--- src/rtl/gray_conv_arbiter_pkg.sv ---
// Shared definitions for the two-requester Gray conversion arbiter.
package gray_conv_arbiter_pkg;

  localparam int DEF_WIDTH = 4;
  localparam int DEF_CNT_W = 8;

  // Requester identity carried alongside each result.
  typedef enum logic {
    ID_REQ0 = 1'b0,
    ID_REQ1 = 1'b1
  } req_id_e;

  // Output stage occupancy.
  typedef enum logic {
    EMPTY = 1'b0,
    FULL  = 1'b1
  } state_e;

endpackage

--- src/rtl/gray_conv_arbiter_if.sv ---
// Request/response bundle between the producers, the arbiter and the consumer.
interface gray_conv_arbiter_if #(
  parameter int WIDTH = 4,
  parameter int CNT_W = 8
);
  logic             req0_valid;
  logic [WIDTH-1:0] req0_bin;
  logic             req0_ready;
  logic             req1_valid;
  logic [WIDTH-1:0] req1_bin;
  logic             req1_ready;
  logic             out_valid;
  logic [WIDTH-1:0] out_gray;
  logic             out_id;
  logic             out_ready;
  logic [CNT_W-1:0] acc_cnt0;
  logic [CNT_W-1:0] acc_cnt1;

  // Environment side: producers plus consumer.
  modport master (
    output req0_valid, req0_bin, req1_valid, req1_bin, out_ready,
    input  req0_ready, req1_ready, out_valid, out_gray, out_id, acc_cnt0, acc_cnt1
  );

  // Arbiter side.
  modport slave (
    input  req0_valid, req0_bin, req1_valid, req1_bin, out_ready,
    output req0_ready, req1_ready, out_valid, out_gray, out_id, acc_cnt0, acc_cnt1
  );
endinterface

--- src/rtl/gray_conv_arbiter_binary_to_gray.sv ---
// Purely combinational binary to reflected-Gray converter.
module binary_to_gray #(
  parameter int WIDTH = 4
) (
  input  logic [WIDTH-1:0] bin,
  output logic [WIDTH-1:0] gray
);
  // Each Gray bit is the XOR of adjacent binary bits.
  always_comb begin
    gray = bin ^ (bin >> 1);
  end
endmodule

--- src/rtl/gray_conv_arbiter.sv ---
// Round-robin sharing of one binary_to_gray converter between two requesters,
// with a single registered output entry tagged by requester ID.
module gray_conv_arbiter
  import gray_conv_arbiter_pkg::*;
#(
  parameter int WIDTH = DEF_WIDTH,
  parameter int CNT_W = DEF_CNT_W
) (
  input  logic                clk,
  input  logic                rst,
  gray_conv_arbiter_if.slave  bus
);

  state_e           state_q, state_d;
  logic [WIDTH-1:0] gray_q, gray_d;
  req_id_e          id_q, id_d;
  req_id_e          last_q, last_d;
  logic [CNT_W-1:0] cnt0_q, cnt0_d;
  logic [CNT_W-1:0] cnt1_q, cnt1_d;

  logic             can_accept;
  logic             gnt_vld;
  req_id_e          gnt_id;
  logic             xfer;
  logic [WIDTH-1:0] mux_bin;
  logic [WIDTH-1:0] conv_gray;

  // Grant selection: a lone requester wins; a tie goes to whoever did not win last.
  always_comb begin
    can_accept = (state_q == EMPTY) || bus.out_ready;
    gnt_vld    = 1'b0;
    gnt_id     = ID_REQ0;
    unique case ({bus.req1_valid, bus.req0_valid})
      2'b01: begin gnt_vld = 1'b1; gnt_id = ID_REQ0; end
      2'b10: begin gnt_vld = 1'b1; gnt_id = ID_REQ1; end
      2'b11: begin
        gnt_vld = 1'b1;
        gnt_id  = (last_q == ID_REQ0) ? ID_REQ1 : ID_REQ0;
      end
      default: begin gnt_vld = 1'b0; gnt_id = ID_REQ0; end
    endcase
    xfer           = can_accept && gnt_vld && !rst;
    bus.req0_ready = xfer && (gnt_id == ID_REQ0);
    bus.req1_ready = xfer && (gnt_id == ID_REQ1);
    mux_bin        = (gnt_id == ID_REQ1) ? bus.req1_bin : bus.req0_bin;
  end

  binary_to_gray #(.WIDTH(WIDTH)) u_b2g (
    .bin  (mux_bin),
    .gray (conv_gray)
  );

  // Next-state: load on transfer (including drain+load in FULL), empty on pure drain.
  always_comb begin
    state_d = state_q;
    gray_d  = gray_q;
    id_d    = id_q;
    last_d  = last_q;
    cnt0_d  = cnt0_q;
    cnt1_d  = cnt1_q;
    unique case (state_q)
      EMPTY: if (xfer) state_d = FULL;
      FULL: begin
        if (xfer)               state_d = FULL;
        else if (bus.out_ready) state_d = EMPTY;
      end
      default: state_d = EMPTY;
    endcase
    if (xfer) begin
      gray_d = conv_gray;
      id_d   = gnt_id;
      last_d = gnt_id;
      if (gnt_id == ID_REQ0) begin
        if (cnt0_q != '1) cnt0_d = cnt0_q + CNT_W'(1);
      end else begin
        if (cnt1_q != '1) cnt1_d = cnt1_q + CNT_W'(1);
      end
    end
  end

  // State register; reset biases the first tie toward requester 0.
  always_ff @(posedge clk) begin
    if (rst) begin
      state_q <= EMPTY;
      gray_q  <= '0;
      id_q    <= ID_REQ0;
      last_q  <= ID_REQ1;
      cnt0_q  <= '0;
      cnt1_q  <= '0;
    end else begin
      state_q <= state_d;
      gray_q  <= gray_d;
      id_q    <= id_d;
      last_q  <= last_d;
      cnt0_q  <= cnt0_d;
      cnt1_q  <= cnt1_d;
    end
  end

  assign bus.out_valid = (state_q == FULL);
  assign bus.out_gray  = gray_q;
  assign bus.out_id    = id_q;
  assign bus.acc_cnt0  = cnt0_q;
  assign bus.acc_cnt1  = cnt1_q;

endmodule
--- src/flat_wrapper.sv ---
// flat-port wrapper written by rule: the top's interface ports become plain ports
module gray_conv_arbiter_flat import gray_conv_arbiter_pkg::*;
#(
  parameter int WIDTH = DEF_WIDTH,
  parameter int CNT_W = DEF_CNT_W
)
  (clk, rst, bus_req0_valid, bus_req0_bin, bus_req1_valid, bus_req1_bin, bus_out_ready, bus_req0_ready, bus_req1_ready, bus_out_valid, bus_out_gray, bus_out_id, bus_acc_cnt0, bus_acc_cnt1);
  gray_conv_arbiter_if #(.WIDTH(WIDTH), .CNT_W(CNT_W)) bus_i ();
  input  logic clk;
  input  logic rst;
  input wire logic [$bits(bus_i.req0_valid)-1:0] bus_req0_valid;
  input wire logic [$bits(bus_i.req0_bin)-1:0] bus_req0_bin;
  input wire logic [$bits(bus_i.req1_valid)-1:0] bus_req1_valid;
  input wire logic [$bits(bus_i.req1_bin)-1:0] bus_req1_bin;
  input wire logic [$bits(bus_i.out_ready)-1:0] bus_out_ready;
  output wire logic [$bits(bus_i.req0_ready)-1:0] bus_req0_ready;
  output wire logic [$bits(bus_i.req1_ready)-1:0] bus_req1_ready;
  output wire logic [$bits(bus_i.out_valid)-1:0] bus_out_valid;
  output wire logic [$bits(bus_i.out_gray)-1:0] bus_out_gray;
  output wire logic [$bits(bus_i.out_id)-1:0] bus_out_id;
  output wire logic [$bits(bus_i.acc_cnt0)-1:0] bus_acc_cnt0;
  output wire logic [$bits(bus_i.acc_cnt1)-1:0] bus_acc_cnt1;
  assign bus_i.req0_valid = bus_req0_valid;
  assign bus_i.req0_bin = bus_req0_bin;
  assign bus_i.req1_valid = bus_req1_valid;
  assign bus_i.req1_bin = bus_req1_bin;
  assign bus_i.out_ready = bus_out_ready;
  assign bus_req0_ready = bus_i.req0_ready;
  assign bus_req1_ready = bus_i.req1_ready;
  assign bus_out_valid = bus_i.out_valid;
  assign bus_out_gray = bus_i.out_gray;
  assign bus_out_id = bus_i.out_id;
  assign bus_acc_cnt0 = bus_i.acc_cnt0;
  assign bus_acc_cnt1 = bus_i.acc_cnt1;
  gray_conv_arbiter #(.WIDTH(WIDTH), .CNT_W(CNT_W)) u_core (.clk(clk), .rst(rst), .bus(bus_i));
endmodule
--- config.mk ---
export PLATFORM = asap7
export DESIGN_NAME = gray_conv_arbiter_flat
export DESIGN_NICKNAME = d
export VERILOG_FILES = /design/src/rtl/gray_conv_arbiter_pkg.sv /design/src/rtl/gray_conv_arbiter_if.sv /design/src/rtl/gray_conv_arbiter_binary_to_gray.sv /design/src/rtl/gray_conv_arbiter.sv /design/src/flat_wrapper.sv
export SDC_FILE = /design/constraint.sdc
export NUM_CORES = 1
export LEC_CHECK = 0
export ABC_AREA = 1
export ABC_CLOCK_PERIOD_IN_PS = 547
export BUFFER_PORTS_ARGS = -buffer_cell BUFx4_ASAP7_75t_R
export CAP_MARGIN = 10
export CELL_PAD_IN_SITES_DETAIL_PLACEMENT = 1
export CELL_PAD_IN_SITES_GLOBAL_PLACEMENT = 1
export CORE_UTILIZATION = 42
export CORNER = WC
export DETAILED_ROUTE_END_ITERATION = 12
export PLACE_DENSITY = 0.89
export SETUP_SLACK_MARGIN = 50.0
export SYNTH_ARGS = -nofsm -noshare
export SYNTH_HDL_FRONTEND = slang
export SYNTH_SLANG_ARGS = --single-unit
export TNS_END_PERCENT = 50
--- constraint.sdc ---
# times in ps, capacitances in fF
create_clock -name clk -period 547 [get_ports clk]
set_clock_uncertainty 15 [all_clocks]
set_input_delay 82.05 -clock clk [delete_from_list [all_inputs] [get_ports clk]]
set_output_delay 82.05 -clock clk [all_outputs]
set_load 3 [all_outputs]
==> impl_metrics.json, run 1 <==
{
  "status": "completed",
  "report.final.slew_viol_count": 0,
  "die-area_um2": 84.3,
  "synth_area_um2": 21.7,
  "dp.final_hpwl_um": 304,
  "critPathCaptureType": "output pin",
  "holdCritStartpoint": "rst",
  "layout_commonest_cell": "BUFx4",
  "yosysTopAreaCellShare_pct": 31.0,
  "yosys-top-cells-area": "DFFHQNx1 31%, OAI21x1 12%, NAND2x1 9.3%",
  "max_stage_delay_ps": 98,
  "syn_inst": 173,
  "finalCriticalPeriod_ps": 469,
  "worstPathCellList": "NOR2x1 > NOR2x2 > NAND2x2 > INVx1 > BUFx4",
  "grt_use_m2_pct": 11.6,
  "cts_tree": "done",
  "cts_buffers": 3,
  "io_pins": 37,
  "wl_per_cell_um": 1.36,
  "viasPerCell": 5.39,
  "layout-drive-gt1-share_pct": 33.5,
  "post-route-period-util_pct": 85.8,
  "synth.distinct_cells": 24,
  "cp_top_family": "simple AND/OR/NAND/NOR gates",
  "initial_core_util_pct": 43.3,
  "cts.path.max_buffers": 2,
  "worstMarginPinSlew_ps": 140,
  "hold_class": "in -> reg",
  "clkLatencyLatePin_ps": 72,
  "grt_pass1_vias": 1513,
  "grt_pass1_wl_um": 628,
  "h-tree-depth": 1,
  "ant_nets": 0,
  "setup_tns_ps": 0,
  "dp_slack_ps": 83.1,
  "worst_r2r_startpoint": "u_core.bus.out_valid",
  "fillers": 385,
  "yosys_register_bits": 23,
  "worstSetupStartpoint": "u_core.bus.out_valid",
  "die_w_um": 9.18,
  "postLayoutSetupSlackWorst_ps": 77.6,
  "antenna_cells": 0,
  "synthesis.nets": 186,
  "grtUsageTotal_pct": 5.66,
  "syn_to_final_growth_pct": 24.0,
  "irDropWorstVdd_mv": 0.957,
  "max_slew_margin_pct": 56.4,
  "place.gp.congestion": 0.509,
  "p_leak_nw": 354,
  "grt_max_degree": 17,
  "clkSinkCount": 23,
  "rows": 26,
  "coreArea_um2": 50.0,
  "clk_pin_slew_ps": 63,
  "final_cell_mix": "36 x BUFx4, 30 x INVx1, 23 x OAI21x1, 23 x NAND2x1, 23 x DFFHQNx1",
  "via_count": 1423,
  "ys_warn_count": 1,
  "max-cap-violations": 0,
  "root_buffer": "BUFx2",
  "cts.repair.resized": 0,
  "grt_overflow": 0,
  "first_pass_iters": 3,
  "top_usage_layer": "M2",
  "cp-start-kind": "flip-flop",
  "grt_use_m4_pct": 2.68,
  "worstPathArrival_ps": 372,
  "clock.fmax_mhz": 2130,
  "slowest_stage": "DFFHQNx1",
  "finalSetupViolations": 0,
  "synth_seq_area_share_pct": 31.0,
  "critPathBufInv": 2,
  "synth_top_area_cell": "DFFHQNx1",
  "report.final.hold_viol_count": 0,
  "hold_buffers": 0,
  "power_density_mw_per_mm2": 2930,
  "ys_async_sr_fraction_pct": 0,
  "postCtsSetupBuffers": 1,
  "die_h_um": 9.18,
  "routed_wl_um": 359,
  "drc": 0,
  "cp_max_fo": 10,
  "nets": 226,
  "avgSynthCellArea_um2": 0.125,
  "initialDrtViolationCount": 19,
  "path_class": "reg -> out",
  "cp_data_required_time_ps": 450,
  "m3_usage_pct": 11.0,
  "portBuffers": 36,
  "synth_flop_cell": "DFFHQNx1",
  "rsz0062_at_grt": "no"
}
## worst register-to-register path, stage by stage (launching register included)
cell	delay [ps]
DFFHQNx1	98
NOR2x1	50
NOR2x2	58
NAND2x2	35
BUFx2	64
NOR2x2	59
AND2x4	47
NOR2x2	14
## per-layer routing
metal / wire length [µm] / share of wire (%)
M3: 170 / 47
M2: 145 / 40
M5: 12 / 3.3
M4: 31 / 8.6
M6: 0 / 0
M7: 0 / 0
## sequential cells by signal, summed over array words and instances (netlist names)
| register | count |
|---|---|
| u_core.bus.out_valid | 1 |
| u_core.bus.acc_cnt1 | 8 |
| u_core.last_q | 1 |
| u_core.bus.acc_cnt0 | 8 |
| u_core.bus.out_gray | 4 |
| u_core.bus.out_id | 1 |
## where the power goes
group          leakage (nW)  switching (W)  internal (W)   total, W
Sequential             60.9     0.00000103     0.0000410  0.0000421
Combinational           289      0.0000101    0.00000832  0.0000187
Clock                  3.77      0.0000120    0.00000582  0.0000178
Total                   354      0.0000232     0.0000552  0.0000787
## metrics by stage
step	total power [W]	utilization [%]	cell area, µm²	instances	hold WS, ps
after global placement	0.0000625	52.9	26.5	259	75.2
after global routing	0.0000811	53.7	26.9	264	32.0
after CTS	0.0000796	53.7	26.9	264	31.0
after floorplan	0.0000573	-	21.7	173	70.9
final	0.0000787	53.7	26.9	264	34.2
after detailed placement	0.0000627	52.9	26.5	259	76.9
## final cells by class
cell class                 count  area [µm²]  share of cell area [%]
multi-input combinational    113        12.9                    47.9
sequential                    23        6.71                    25.0
timing repair buffer          39        3.89                    14.5
inverter                      33        1.57                    5.86
tap                           52        1.52                    5.65
clock buffer                   4       0.292                    1.09
## final timing paths
kind | endpoint | slack (ps) | cells after the start
worst max-delay path | bus_req0_ready | 78 | 5
worst min-delay path | u_core.bus.acc_cnt0[0] | 34 | 4
worst max register to register | u_core.bus.acc_cnt0[0] | 90 | 7
worst min register to register | u_core.bus.acc_cnt0[7] | 77 | 1
## synthesized netlist by cell type, types with 3 or more instances
cell	count
DFFHQNx1	23
INVx1	30
NOR2x1	15
NOR3x1	4
AND2x2	3
OAI21x1	23
NOR2x2	4
OR3x1	4
XOR2x2	11
NAND2x1	23
AOI21x1	13
NAND3x1	3
OA21x2	3
## cell families (layout without fill, tap and decap cells)
group / count (synthesis) / in the layout / synth area share, %
buf+inv: 37 / 76 / 9.56
simple gates: 60 / 60 / 29.2
compound gates: 42 / 42 / 22.2
xor+xnor: 11 / 11 / 8.15
flops: 23 / 23 / 31.0
No activity file was read; power rests on OpenSTA's default activity.
==> inputs of run 2 (changes only) <==
==> constraint.sdc (replaced) <==
# times in ps, capacitances in fF
create_clock -name clk -period 547 [get_ports clk]
set_clock_uncertainty 15 [all_clocks]
set_input_delay 164.1 -clock clk [delete_from_list [all_inputs] [get_ports clk]]
set_output_delay 164.1 -clock clk [all_outputs]
set_load 3 [all_outputs]
==> run 2 against run 1 <==
Effect of this change: sequential cell count unchanged; wire length grew 5.3%; largest cell class unchanged; clock power about the same; power grew 1.5%; largest power group unchanged.
==> impl_metrics.json, run 2 (synthesized netlist as in run 1, its figures left out) <==
{
  "postLayoutSetupSlackWorst_ps": 55.5,
  "timing.rr.end": "u_core.bus.acc_cnt1[0]",
  "coreArea_um2": 50.0,
  "max_slew_margin_pct": 56.8,
  "clkLatencyLatePin_ps": 72,
  "worstPathArrival_ps": 312,
  "dp.final_hpwl_um": 321,
  "clock.fmax_mhz": 2030,
  "drt-m2-wl_um": 136,
  "power_density_mw_per_mm2": 2880,
  "cts_tree": "done",
  "routed_wl_um": 378,
  "worstRegToRegCells": 8,
  "cts_buffers": 3,
  "die_w_um": 9.18,
  "first_pass_iters": 2,
  "die_h_um": 9.18,
  "grt_max_degree": 17,
  "slowest_stage": "BUFx3",
  "total_power_w": 0.0000799,
  "status": "completed",
  "finalSetupViolations": 0,
  "cts.path.max_buffers": 2,
  "cp-start-kind": "input port",
  "drc": 0,
  "grt_overflow": 0,
  "wl_m3_um": 189,
  "critPathCaptureType": "output pin",
  "holdPathEnd": "u_core.bus.acc_cnt0[7]",
  "hold_buffers": 0,
  "rsz0062_at_grt": "no",
  "io_pins": 37,
  "place.gp.congestion": 0.505,
  "holdCritStartpoint": "u_core.bus.acc_cnt0[7]",
  "initialDrtViolationCount": 18,
  "hold_class": "reg -> reg",
  "initial_core_util_pct": 43.3,
  "via_count": 1467,
  "p_leak_nw": 374,
  "worstMarginPinSlew_ps": 138,
  "max-cap-violations": 0,
  "clk_pin_slew_ps": 60,
  "ant_nets": 0,
  "viasPerCell": 5.41,
  "layout_commonest_cell": "BUFx4",
  "layout-drive-gt1-share_pct": 36.5,
  "worstPathCellList": "BUFx6f > INVx8 > OAI21x1 > BUFx3 > NOR3x2 > BUFx6f",
  "h-tree-depth": 1,
  "worst_r2r_startpoint": "u_core.last_q",
  "r2r_slack_ps": 110,
  "wl_m4_um": 35,
  "max_stage_delay_ps": 38,
  "cp_max_fo": 2,
  "wl_per_cell_um": 1.39,
  "grt_pass1_vias": 1564,
  "antenna_cells": 0,
  "finalCriticalPeriod_ps": 491,
  "path_class": "in -> out",
  "critPathBufInv": 4,
  "syn_to_final_growth_pct": 27.9,
  "cp_top_family": "buffers and inverters",
  "worst_hold_slack_ps": 73.4,
  "final_cell_mix": "30 x BUFx4, 29 x INVx1, 23 x OAI21x1, 23 x NAND2x1, 23 x DFFHQNx1",
  "report.final.hold_viol_count": 0,
  "report.final.slew_viol_count": 0,
  "clkSinkCount": 23,
  "cp_data_required_time_ps": 368,
  "root_buffer": "BUFx2",
  "grtUsageTotal_pct": 6.09,
  "irDropWorstVdd_mv": 0.729,
  "die-area_um2": 84.3,
  "post-route-period-util_pct": 89.8,
  "cp_common_cell": "BUFx6f",
  "dp_slack_ps": 18.4,
  "grt_pass1_wl_um": 672,
  "min_path_cells": 1,
  "rows": 26,
  "portBuffers": 36,
  "nets": 233
}
## run 2: changes by cell type in the layout (fill, tap and decap cells not counted)
cell,change
BUFx6f,+5
BUFx4f,+1
INVx1,-1
NOR2x1,-1
BUFx4,-6
BUFx3,+2
NOR2x2,+1
BUFx2,+5
INVx2,+1
## run 2: what timing repair did
| item | 4_1_cts | 5_1_grt |
|---|---|---|
| resized for setup | 10 | 4 |
| pin swaps | 2 | 2 |
| setup buffers | 0 | 1 |
| cloned | 0 | 0 |
| endpoints found under the setup margin | 2 | 2 |
## run 2: how the worst max path moves through the flow
| stage | from | endpoint | depth (start not counted) |
|---|---|---|---|
| after floorplan | rst | bus_req0_ready | 6 |
| after global placement | rst | bus_req1_ready | 6 |
| after detailed placement | rst | bus_req1_ready | 6 |
| after CTS | rst | bus_req1_ready | 6 |
| after global routing | rst | bus_req1_ready | 6 |
| final | rst | bus_req1_ready | 6 |
## run 2: area by class of cell
| class | instances | area [µm²] |
|---|---|---|
| inverter | 33 | 1.59 |
| multi-input combinational | 113 | 12.9 |
| timing repair buffer | 46 | 4.67 |
| fill | 370 | 22.3 |
| tap | 52 | 1.52 |
| sequential | 23 | 6.71 |
| clock buffer | 4 | 0.292 |
## run 2: per-layer routing
metal	vias up	global-route usage [%]	part of all wire, %
M6	0	0	0
M3	53	12.7	50
M2	766	11.1	36
M7	-	0	0
M5	0	2.60	4.2
M4	20	3.07	9.3
M1	628	-	-
## run 2: stage by stage
stage                     cell area, µm²  cells  TNS [ps]  utilization (%)
after global routing                27.7    271         0             55.4
after CTS                           27.5    270         0             55.0
after floorplan                     21.7    173     -8.27                -
after global placement              27.0    266         0             54.0
final                               27.7    271         0             55.4
after detailed placement            27.0    266         0             54.0
## run 2: power by group
part | internal [W] | leakage [nW] | switching [W] | total, W
Clock | 0.00000582 | 3.77 | 0.0000117 | 0.0000175
Sequential | 0.0000410 | 60.9 | 0.00000109 | 0.0000422
Combinational | 0.00000936 | 309 | 0.0000105 | 0.0000201
==> inputs of run 3 (changes only) <==
--- a/config.mk
+++ b/config.mk
@@ -11,6 +11,7 @@
 export CAP_MARGIN = 10
 export CELL_PAD_IN_SITES_DETAIL_PLACEMENT = 1
 export CELL_PAD_IN_SITES_GLOBAL_PLACEMENT = 1
+export CORE_MARGIN = 3
 export CORE_UTILIZATION = 42
 export CORNER = WC
 export DETAILED_ROUTE_END_ITERATION = 12
==> run 3 against run 2 <==
Effect of this change: hold slack got worse by 0.47 ps; maximum frequency about the same; non-clock buffer count is 5 higher; clock-buffer cell count stayed put; final cell count is 1.1% higher; via count increased by 1.7%; utilization up 3.4 points; highest routed layer unchanged.
==> impl_metrics.json, run 3 (synthesized netlist as in run 1, its figures left out) <==
{
  "status": "completed",
  "critPathBufInv": 3,
  "worstRegToRegCells": 9,
  "clk_pin_slew_ps": 68,
  "intPower_w": 0.0000616,
  "worstPathArrival_ps": 312,
  "viasPerCell": 5.45,
  "path_class": "in -> out",
  "post-route-period-util_pct": 89.9,
  "worst-path-stages": 5,
  "p_sw_w": 0.0000250,
  "cp_max_fo": 2,
  "clock.fmax_mhz": 2030,
  "report.final.slew_viol_count": 0,
  "m3_usage_pct": 6.55,
  "slowest_stage": "BUFx3",
  "crit_end": "bus_req1_ready",
  "routed_wl_um": 486,
  "p_leak_nw": 387,
  "report.final.hold_viol_count": 0,
  "layout-drive-gt1-share_pct": 38.4,
  "max_slew_margin_pct": 53.4,
  "hold_class": "reg -> reg",
  "root_buffer": "BUFx2",
  "die-area_um2": 174,
  "layout_commonest_cell": "BUFx4",
  "ant_nets": 0,
  "holdCritStartpoint": "u_core.bus.acc_cnt0[7]",
  "final_cell_mix": "30 x BUFx4, 28 x INVx1, 23 x OAI21x1, 23 x NAND2x1, 23 x DFFHQNx1",
  "total_power_w": 0.0000869,
  "grt_use_m4_pct": 3.02,
  "io_pins": 37,
  "place.gp.congestion": 0.495,
  "power_frac_clock_pct": 27.0,
  "critPathCaptureType": "output pin",
  "rsz0062_at_grt": "no",
  "worstSetupStartpoint": "bus_req0_valid",
  "first_pass_iters": 2,
  "worst_r2r_startpoint": "u_core.last_q",
  "grt_overflow": 0,
  "antenna_cells": 0,
  "cts.path.max_buffers": 2,
  "irDropWorstVdd_mv": 0.862,
  "worstPathCellList": "BUFx6f > OAI21x1 > BUFx3 > NOR3x2 > BUFx6f",
  "via_count": 1492,
  "dp.final_hpwl_um": 393,
  "fillers": 374,
  "initial_core_util_pct": 45.0,
  "worstMarginPinSlew_ps": 149,
  "finalCriticalPeriod_ps": 492,
  "grt_use_m2_pct": 5.90,
  "max-cap-violations": 0,
  "clkSinkCount": 23,
  "drc": 0,
  "coreArea_um2": 48.1,
  "die_w_um": 13.2,
  "cts_tree": "done",
  "r2r_slack_ps": 85,
  "rows": 25,
  "cp_top_family": "buffers and inverters",
  "pwr-share-comb_pct": 24.4,
  "nets": 238,
  "grt_pass1_wl_um": 749,
  "top_usage_layer": "M3",
  "post-route-util_pct": 58.8,
  "finalSetupViolations": 0,
  "max_stage_delay_ps": 40,
  "cp-start-kind": "input port",
  "wl_per_cell_um": 1.77,
  "seqPwrFrac_pct": 48.6,
  "grt_pass1_vias": 1470,
  "syn_to_final_growth_pct": 30.6,
  "timing.rr.end": "u_core.bus.acc_cnt1[0]",
  "h-tree-depth": 1,
  "power_density_mw_per_mm2": 3070,
  "die_h_um": 13.2,
  "cts_buffers": 3,
  "cp_common_cell": "BUFx6f",
  "grt_max_degree": 17,
  "portBuffers": 36,
  "grtUsageTotal_pct": 3.33,
  "initialDrtViolationCount": 22,
  "cp_data_required_time_ps": 368,
  "p_sw_share_pct": 28.7,
  "clkLatencyLatePin_ps": 74
}
-- run 3: cell count changes in the layout (fill, tap and decap cells not counted), sizes merged --
| cell | delta |
|---|---|
| BUF | +5 |
-- run 3: timing repair --
action	4_1_cts	5_1_grt
pin swaps	2	4
hold buffers	0	0
hold endpoints to repair	0	0
setup buffers	2	4
gates resized for setup	10	6
endpoints found under the setup margin	2	2
-- run 3: metrics by stage --
stage               setup TNS (ps)  instance area, µm²  hold slack, ps  std cells  setup WS (ps)
floorplan                    -8.27                21.7            70.9        173          -8.27
global placement                 0                27.0            74.6        264           18.8
detailed placement               0                27.0            74.6        264           15.9
CTS                              0                27.8            73.5        270           47.3
global route                     0                28.3            76.7        274           47.0
finish                           0                28.3            72.9        274           55.4
-- run 3: power groups by stage --
stage / Clock [W] / Combinational (W) / Sequential, W
3_3_place_gp: 0 / 0.0000199 / 0.0000438
2_1_floorplan: 0 / 0.0000136 / 0.0000437
5_1_grt: 0.0000248 / 0.0000224 / 0.0000424
6_report: 0.0000235 / 0.0000212 / 0.0000422
4_1_cts: 0.0000236 / 0.0000207 / 0.0000423
3_5_place_dp: 0 / 0.0000201 / 0.0000438
-- run 3: worst min-delay path by stage --
stage	endpoint	slack, ps	cells past startpoint
5_1_grt	u_core.bus.acc_cnt0[7]	77	1
3_3_place_gp	u_core.bus.acc_cnt0[7]	75	1
2_1_floorplan	u_core.bus.acc_cnt0[7]	71	1
3_5_place_dp	u_core.bus.acc_cnt0[7]	75	1
4_1_cts	u_core.bus.acc_cnt0[7]	73	1
6_report	u_core.bus.acc_cnt0[7]	73	1
-- run 3: routing by layer --
metal  wire (µm)  share of wire (%)  up-vias
M7             0                  0        -
M6             0                  0        0
M5            11                2.3        0
M4            73                 15       19
M3           233                 48       56
M2           168                 35      779
M1             -                  -      638
-- run 3: area by class of cell --
cell class | instances | area, µm² | area share (%)
well taps | 50 | 1.46 | 5.15
repair buffers | 51 | 5.16 | 18.2
inverters | 33 | 1.60 | 5.67
clock buffers | 4 | 0.423 | 1.49
multi-input cells | 113 | 12.9 | 45.7
flip-flops and latches | 23 | 6.71 | 23.7
